[src/rtl/collision_monitor.sv]
// Game supervisor: watches the bird column of the LED layers and raises death on overlap or loss.
// Tracks pipes cleared as a saturating score; all outputs are registered, 1-cycle reaction.
module collision_monitor #(
   parameter int ROWS     = 8,
   parameter int COLS     = 8,
   parameter int BIRD_COL = 6,
   parameter int SCORE_W  = 8
) (
   input  logic                          clk,
   input  logic                          reset,
   input  logic                          start,
   input  logic                          restart,
   input  logic                          frame_tick,
   input  logic [ROWS-1:0][COLS-1:0]     red_array,
   input  logic [ROWS-1:0][COLS-1:0]     green_array,
   output logic                          dead,
   output logic                          playing,
   output logic [$clog2(ROWS)-1:0]       hit_row,
   output logic [SCORE_W-1:0]            score
);

   localparam int RW = $clog2(ROWS);
   localparam logic [SCORE_W-1:0] SCORE_MAX = {SCORE_W{1'b1}};

   typedef enum logic [1:0] {IDLE, PLAY, DEAD} state_t;

   state_t             state, state_nx;
   logic [SCORE_W-1:0] score_nx;
   logic [RW-1:0]      hit_row_nx;
   logic               pipe_prev, pipe_prev_nx;

   logic [ROWS-1:0]    bird_col;
   logic [ROWS-1:0]    pipe_col;
   logic [ROWS-1:0]    overlap;
   logic               hit;
   logic               lost;
   logic               pipe_now;
   logic [RW-1:0]      hit_idx;

   always_comb begin
      bird_col = '0;
      pipe_col = '0;
      for (int r = 0; r < ROWS; r++) begin
         bird_col[r] = red_array[r][BIRD_COL];
         pipe_col[r] = green_array[r][BIRD_COL];
      end
   end

   assign overlap  = bird_col & pipe_col;
   assign hit      = |overlap;
   assign lost     = ~|bird_col;
   assign pipe_now = |pipe_col;

   // Scan downward so the lowest overlapping row wins.
   always_comb begin
      hit_idx = '0;
      for (int r = ROWS - 1; r >= 0; r--) begin
         if (overlap[r]) hit_idx = RW'(r);
      end
   end

   always_comb begin
      state_nx     = state;
      score_nx     = score;
      hit_row_nx   = hit_row;
      pipe_prev_nx = pipe_prev;
      if (restart) begin
         state_nx     = IDLE;
         pipe_prev_nx = 1'b0;
      end else begin
         case (state)
            IDLE: begin
               if (start) begin
                  state_nx     = PLAY;
                  score_nx     = '0;
                  hit_row_nx   = '0;
                  pipe_prev_nx = 1'b0;
               end
            end
            PLAY: begin
               // Death outranks a scoring tick in the same cycle.
               if (hit || lost) begin
                  state_nx   = DEAD;
                  hit_row_nx = hit ? hit_idx : RW'(ROWS - 1);
               end else if (frame_tick) begin
                  pipe_prev_nx = pipe_now;
                  if (pipe_prev && !pipe_now && (score != SCORE_MAX))
                     score_nx = score + 1'b1;
               end
            end
            DEAD: ;
            default: state_nx = IDLE;
         endcase
      end
   end

   always_ff @(posedge clk or posedge reset) begin
      if (reset) begin
         state     <= IDLE;
         score     <= '0;
         hit_row   <= '0;
         pipe_prev <= 1'b0;
         dead      <= 1'b0;
         playing   <= 1'b0;
      end else begin
         state     <= state_nx;
         score     <= score_nx;
         hit_row   <= hit_row_nx;
         pipe_prev <= pipe_prev_nx;
         dead      <= (state_nx == DEAD);
         playing   <= (state_nx == PLAY);
      end
   end

endmodule

[config.mk]
export PLATFORM = ihp-sg13g2
export DESIGN_NAME = collision_monitor
export DESIGN_NICKNAME = d
export VERILOG_FILES = /design/src/rtl/collision_monitor.sv
export SDC_FILE = /design/constraint.sdc
export NUM_CORES = 1
export LEC_CHECK = 0
export ABC_AREA = 1
export BUFFER_PORTS_ARGS = -buffer_cell sg13g2_buf_4
export CORE_UTILIZATION = 36
export DETAILED_ROUTE_END_ITERATION = 10
export PLACE_DENSITY_LB_ADDON = 0.12
export SLEW_MARGIN = 20
export SYNTH_ARGS = -nofsm -noshare
export SYNTH_HDL_FRONTEND = slang
export SYNTH_SLANG_ARGS = --single-unit
[constraint.sdc]
create_clock -name clk -period 1.7 [get_ports clk]
set_input_delay 0 -clock clk [delete_from_list [all_inputs] [get_ports clk]]
set_output_delay 0 -clock clk [all_outputs]
set_load 0.05 [all_outputs]
### Word level (Yosys, flattened, before mapping)

Index checks and enable logic that the tools add are counted.

| word-level totals | value |
|---|---|
| bits in registers | 16 |
| input port bits | 133 |
| word-level logic and storage cells | 62 |

| operators by class | value |
|---|---|
| add/sub/neg operators | 1 |
| equality and inequality tests | 13 |
| multiplexer cells | 26 |
| bitwise gates (word level) | 2 |
| reduce and logical (&&, ||, !) cells | 14 |

Operator list:

| kind | count |
|---|---|
| $mux W3 | 11 |
| $mux W8 | 4 |
| $reduce_or A8 Y1 | 3 |
| $pmux W8 S2 | 1 |
| $ne A2 B2 Y1 const B | 5 |
| $ne A3 B3 Y1 const B | 3 |
| $add A8 B1 Y8 const B | 1 |
| $and A8 B8 Y8 | 1 |
| $ne A8 B8 Y1 const B | 1 |
| $reduce_and A4 Y1 | 2 |
| $mux W2 | 3 |
| $pmux W2 S3 | 1 |
| $pmux W3 S2 | 1 |
| $reduce_and A6 Y1 | 1 |
| $eq A2 B1 Y1 const B | 2 |
| $eq A2 B2 Y1 const B | 2 |
| $mux W1 | 4 |
| $reduce_bool A3 Y1 | 1 |
| $logic_and A1 B1 Y1 | 2 |
| $logic_not A1 Y1 | 2 |
| $logic_not A2 Y1 | 1 |
| $pmux W1 S2 | 1 |
| $reduce_bool A2 Y1 | 1 |
| $logic_or A1 B1 Y1 | 1 |
| $not A1 Y1 | 1 |

### Depth between registers and ports, before layout

Gate-level depths: netlist of run 1.

| depth | value |
|---|---|
| word-level depth | 12 |
| mapped depth | 11 |
| depth with buffers taken out | 11 |

### Worst setup path after synthesis of run 1

No wires, ideal clock.

| path | value |
|---|---|
| kind | register to register |
| start | register score[0] |
| end | register score[0] |
| arrival time | 1.123 ns |
| data required time | 1.582 ns |
| path slack | 0.459 ns |
| stages on the path, launching flop included | 9 |
| buffers on the path | 0 |
| clock period less this slack | 1.241 ns |
| cells stage by stage | dfrbpq_1 nand3_1 nor3_2 nand4_1 nand2_1 nand2_2 nand2_2 nand2_1 nand2_1 |

| on the way | value |
|---|---|
| cells in the longest elaborated chain, start to end | 5 |
| elaborated cells between the ends (all ways) | 9 |

Ends and longest elaborated chain:

| element | RTL line | source |
|---|---|---|
| start: declaration | 19 | `output logic [SCORE_W-1:0] score` |
| start signal: assignment | 107 | `score <= score_nx;` |
| $add A8 B1 Y8 | 88 | `score_nx = score + 1'b1;` |
| $mux W8 | 87 | `if (pipe_prev && !pipe_now && (score != SCORE_MAX))` |
| $mux W8 | 85 | `end else if (frame_tick) begin` |
| $mux W8 | 82 | `if (hit \|\| lost) begin` |
| $pmux W8 S2 | 71 | `case (state)` |

Several ways; a longest one is shown, not always the timed one. The select of a mux whose other input is x is not followed.
A chain may end at the register's enable or synchronous reset.

### Worst setup path after layout of run 1

| path | value |
|---|---|
| start | register score[0] |
| end | register score[1] |

Same word-level chain as after synthesis.

==> out/summary.txt, run 1 <==
Share of layout cells above drive strength 1 - 22.8%
TAP cells - 0
Final Net Count - 319
CTS Sinks - 14
Fin. Hold Viols - 0
Worst-Margin Slew - 0.231 ns
FP Rows - 17
N_diodes - 0
Routed length per instance - 19.5 um
All-Layer GR Usage - 4.87%
Clock root cell - buf_2
Synth Register Bits - 14
Post-DRT Antenna Nets - 0
RSZ-0062 raised after global routing - false
Yosys warning count - 1
Instance count on the critical path - 8
CP delay by family, top - simple AND/OR/NAND/NOR gates
GR Util Metal3 - 8.55%
CP Capture Type - flip-flop
Hold crit path type - input pin to flip-flop
Initial antenna violation count - 0
Worst vdd ir - 3.01 mV
Worst hold endpoint - playing
Area leader, netlist - dfrbpq_1
Largest net degree at the start of global routing - 9
Metal2 usage - 11.2%
Tmin final - 1.30 ns
Die Span Y - 104 um
CTS Buf Count - 3
Vias in the first global route - 1,018
Hold path depth - 4
Setup violators final - 0
Syn Std Cell Area - 1720 um^2
Clk_skew - 0.00688 ns
Cts repair resizes - 0
Pwr Density - 364 nW/um^2
Leak pwr - 143 nW
TritonRoute pass-1 iters - 4
Final Cycle Share - 76.7%
Htree depth - 1
WL final - 3.58 mm
Post-synthesis sequential area ratio - 39.9%
Worst path required time - 1.77 ns
DRC viols - 0
Skew-Pair Late Insertion Delay - 0.18 ns
Most used routing layer - Metal2
Worst setup margin - 0.396 ns
Synth top area share - 39.9%
Core area - 4410 um^2
Run status - finished, final reports clean
Synth area leaders - dfrbpq_1 40%, nand2_1 19%, nor2_1 13%
# port buffers - 33
Worst path bufs/invs - 1
R2r endpoint - score[1]
Post-CTS Setup Inserts - 0
Initial Util - 39.0%
CP arrival - 1.37 ns
Die X - 104 um
Non-Filler Instances - 184
Vias - 960
R2R setup slack - 0.40 ns
Yosys cell types - 15
Placed instance count - 181
Cts hold-fix bufs - 0
Max_cap viols - 0
Fmax - 767 MHz
Clock buffer depth - 2
CTS tree - done
Crit-path cells - nand3_1, nor3_2, nand4_1, nand2_1, nand2_2, buf_1, nand3_1, nand2_1
Synth Instances - 145
Critical path's slowest cell - dfrbpq_1
Io pins - 146
Max FO, Critical Path - 6
GPL Wtd Cong - 0.490
Max incr delay on CP - 0.26 ns
Metal4 usage - 0%
Die Area - 10,800 um^2
Hold Crit Start - restart
DP HPWL - 3.07 mm
Final slew viol count - 0
Routed vias/inst - 5.22
Reg2Reg Depth - 8
Total negative slack - 0 ns
Avg Inst Size Synth - 11.8 um^2
R2r startpoint - score[0]
Slew headroom - 90.8%
Reg clk slew, reported paths - 0.08 ns
GR Overflow Total - 0
WS Path Type - flip-flop to flip-flop
Global-route wire length before repair - 5.85 mm
Pre-CTS WS - 0.407 ns
Iteration-0 DRC Markers - 38
Max-fanout violation count - 0
Net Count, Synth - 278
Layout area overhead - 29.8%
CP Launch Type - flip-flop
[report_power, final]
group | internal (W) | switching (W)
combinational | 0.0000807 | 0.000124
clock | 0.0000357 | 0.0000654
sequential | 0.000488 | 0.0000195
total | 0.000604 | 0.000209
[layout make-up]
type / count / area [um^2]
Fill cell: 289 / 2180
Multi-Input combinational cell: 114 / 922
Sequential cell: 14 / 686
Timing Repair Buffer: 37 / 508
Inverter: 16 / 87.1
Clock buffer: 3 / 27.2
[stage by stage]
stage | instance area, um^2 | hold WS (ns) | total power (W) | util [%]
3_3_place_gp | 2200 | 0.236 | 0.000718 | 49.9
3_5_place_dp | 2200 | 0.245 | 0.000723 | 49.9
6_report | 2230 | 0.0490 | 0.000813 | 50.6
5_1_grt | 2230 | 0.0446 | 0.000857 | 50.6
2_1_floorplan | 1720 | 0.138 | 0.000637 | -
4_1_cts | 2230 | 0.0423 | 0.000820 | 50.6
[synthesized netlist by cell type, drive strengths merged]
cell type / count
nand3: 10
nor2b: 3
a21oi: 6
buf: 1
dfrbpq: 14
nand4: 1
o21ai: 4
nand2: 49
nor2: 30
and2: 1
nor3: 10
inv: 16
[state kept, by name, indices dropped and copies added, names as in the netlist]
register / flops
score: 8
dead: 1
playing: 1
hit_row: 3
pipe_prev: 1
[cell families after synthesis]
logic type / Yosys count / synth area share (%)
AOI/OAI and AO/OA: 10 / 5.28
DFF: 14 / 39.9
and+or+nand+nor: 104 / 48.4
buffers and inverters: 17 / 6.44
[placed cells by master (no fill, tap or decap), drive strengths merged]
master  count
nand4       1
o21ai       4
buf        40
nor2b       3
nor3       10
nand3      10
dfrbpq     14
a21oi       6
nand2      49
inv        16
and2        1
nor2       30
[routing by layer]
metal / wire length, um / up-vias
Metal5: 0 / -
Metal2: 1860 / 411
Metal3: 1720 / 2
Metal4: 1 / 0
Metal1: - / 547
[worst min-delay path: cells and delay by family]
| family | cells | cell delay [ns] |
|---|---|---|
| buffers and inverters | 2 | 0.12 |
| AO/OA/AOI/OAI | 1 | 0.03 |
| AND/OR/NAND/NOR | 1 | 0.06 |
[worst max path at each step]
stage                     startpoint       end  slack [ns]
after detailed placement    score[0]  score[1]        0.41
after global placement      score[0]  score[4]        0.51
after global routing        score[0]  score[1]        0.24
after CTS                   score[0]  score[1]        0.39
after floorplan             score[0]  score[0]        0.46
final                       score[0]  score[1]        0.40
No activity file was read; power rests on OpenSTA's default activity.
==> inputs of run 2 (changes only) <==
Settings changed: ABC_AREA 1 to 0, CORE_UTILIZATION 36 to 33.
Clock period 1.7 ns to 1.25 ns, I/O delays scaled along.
==> run 2 against run 1 <==
Clock skew is 0.0049 ns lower; final cell count is 10% lower; critical path depth is 2 lower; setup slack worse by 0.31 ns; synthesized cell count is 20% lower; total power is 21% higher; synthesized area is 0.84% higher; count of clock-buffer cells in the layout is 1 higher; combinational power is 20% lower; final area is 5.2% higher; critical endpoint unchanged; largest cell class unchanged; largest power group unchanged; highest routed layer unchanged.
==> out/summary.txt, run 2 <==
Metal3 routed wirelength - 1.74 mm (+0.87%)
Most common cell after layout, fill and taps aside - buf_4
Yosys warning count - 1 (unchanged)
CTS Sinks - 14 (unchanged)
Routed length per instance - 23.8 um (+22%)
Metal2 wire length - 2.14 mm (+15%)
Synth Register Bits - 14 (unchanged)
Initial antenna violation count - 0 (unchanged)
Tmin final - 1.17 ns (-0.137 ns)
Fin. Hold Viols - 0 (unchanged)
Max-fanout violation count - 0 (unchanged)
Cts hold-fix bufs - 1 (+1)
Die Span Y - 107 um (+3.2%)
Pwr Density - 418 nW/um^2 (+15%)
Area leader, netlist - dfrbpq_1
Clock root cell - buf_4
Top_reg_cell synth - dfrbpq_1
TritonRoute pass-1 iters - 4 (unchanged)
Reg2Reg Depth - 6 (-2)
Cts repair resizes - 0 (unchanged)
Most frequent cells in the layout - 36 x buf_4, 13 x buf_1, 13 x dfrbpq_1
WS Path Type - flip-flop to flip-flop
Run status - finished, final reports clean
Max FFs per register - 8 (unchanged)
Worst-Margin Slew - 0.238 ns (+0.00673 ns)
R2R setup slack - 0.08 ns (-0.31 ns)
FP Rows - 18 (+1)
Slew headroom - 90.5% (-0.27 points)
Worst setup margin - 0.0839 ns (-0.313 ns)
WL final - 3.93 mm (+9.6%)
Setup violators final - 0 (unchanged)
Global-route wire length before repair - 6.54 mm (+12%)
GR Overflow Total - 0 (unchanged)
Synth Instances - 116 (-20%)
Core area - 4900 um^2 (+11%)
All-Layer GR Usage - 5.16% (+0.29 points)
Layout area overhead - 35.4%
Synth area leaders - dfrbpq_1 40%, and4_1 5.9%, o21ai_1 5.8%
R2r endpoint - score[1]
Vias in the first global route - 1,052 (+3.3%)
Final Net Count - 299 (-6.3%)
Top cells by instance count after synthesis - 14 x dfrbpq_1, 11 x o21ai_1, 9 x a22oi_1, 9 x inv_1, 9 x nand2_1
TAP cells - 0 (unchanged)
Vias - 1,005 (+4.7%)
Final slew viol count - 0 (unchanged)
Leak pwr - 172 nW (+20%)
Top Registers - score: 8 flops, hit_row: 3 flops
Hold Crit Start - start
CTS tree - done
Die Area - 11,500 um^2 (+6.6%)
DP HPWL - 3.29 mm (+7.2%)
Routed vias/inst - 6.09 (+17%)
Yosys cell types - 24 (+9)
Non-Filler Instances - 165 (-10%)
Pre-CTS WS - 0.116 ns (-0.291 ns)
Max_cap viols - 0 (unchanged)
N_diodes - 0 (unchanged)
CP Launch Type - flip-flop
Placed instance count - 160 (-12%)
Worst hold endpoint - playing
CTS Buf Count - 3 (unchanged)
Die X - 107 um (+3.2%)
Iteration-0 DRC Markers - 38 (unchanged)
RSZ-0062 raised after global routing - false
Io pins - 146 (unchanged)
Metal4 wire len - 51 um (+5000%)
Hold path depth - 4 (unchanged)
GPL Wtd Cong - 0.488 (-0.47%)
Final Cycle Share - 93.3% (+17 points)
Net Count, Synth - 249 (-10%)
# port buffers - 33 (unchanged)
Synth top area share - 39.6% (-0.33 points)
Htree depth - 1 (unchanged)
Post-CTS Setup Inserts - 0 (unchanged)
Syn Std Cell Area - 1730 um^2 (+0.84%)
Avg Inst Size Synth - 14.9 um^2 (+26%)
Worst path required time - 1.31 ns (-0.46 ns)
Skew-Pair Late Insertion Delay - 0.17 ns (about the same)
Post-DRT Antenna Nets - 0 (unchanged)
Reg clk slew, reported paths - 0.05 ns (-0.03 ns)
Final Cell Area - 2350 um^2 (+5.2%)
Clock buffer depth - 2 (unchanged)
Largest Register - score
Largest net degree at the start of global routing - 9 (unchanged)
Max FO, Critical Path - 6 (unchanged)
Post-DP Area - 2280 um^2 (+3.5%)
Total power - 0.000980 W (+21%)
Fmax - 858 MHz (+12%)
Hold crit path type - input pin to flip-flop
Initial Util - 35.4% (-3.6 points)
Share of layout cells above drive strength 1 - 25.5% (+2.6 points)
DRC viols - 0 (unchanged)
Total negative slack - 0 ns (unchanged)
R2r startpoint - playing
Worst vdd ir - 4.72 mV (+57%)
CP Capture Type - flip-flop
Top Metal Used - Metal4
CP arrival - 1.23 ns (-0.14 ns)
Clk_skew - 0.00196 ns (-0.00492 ns)
Post-synthesis sequential area ratio - 39.6% (-0.33 points)
Most frequent cell after synthesis - dfrbpq_1
-- run 2: worst max-delay path, stage by stage, from the launching register on --
cell,delay [ns]
dfrbpq_2,0.19
nor2b_1,0.12
and4_1,0.19
nand3_1,0.23
buf_1,0.13
nor3_1,0.11
a21o_1,0.10
-- run 2: worst max path at each step --
stage	start	to	slack, ns	cells past startpoint
4_1_cts	playing	score[1]	0.1	6
3_3_place_gp	playing	score[6]	0.13	6
2_1_floorplan	score[3]	score[6]	0.03	5
3_5_place_dp	playing	score[1]	0.12	6
6_report	playing	score[1]	0.08	6
5_1_grt	playing	score[7]	0.02	5
-- run 2: report_power, final --
group	internal (W)	switching, W
combinational	0.0000778	0.0000858
sequential	0.000623	0.00000465
clock	0.0000976	0.0000915
total	0.000798	0.000182
-- run 2: cell type report --
class                   count  area (um^2)
fillers                   300         2550
inverters                   9         49.0
multi-input cells          91          967
flip-flops and latches     14          688
repair buffers             47          591
clock buffers               4         50.8
-- run 2: layer usage --
layer | vias to the layer above | GRT usage (%)
Metal5 | - | 0
Metal4 | 0 | 0
Metal3 | 18 | 8.05
Metal2 | 443 | 13.2
Metal1 | 544 | -
-- run 2: cells by family (layout without fill, tap and decap cells) --
family | Yosys count | count (layout) | synth area share, %
compound gates | 29 | 29 | 17.2
buf+inv | 11 | 60 | 4.61
simple gates | 60 | 60 | 36.6
flops | 14 | 14 | 39.6
mux | 2 | 2 | 2.09
-- run 2: stage by stage --
step	util, %	hold slack (ns)
finish	47.9	0.0879
detailed placement	46.5	0.154
CTS	47.9	0.0812
global placement	46.5	0.151
floorplan	-	0.0527
global route	47.9	0.110
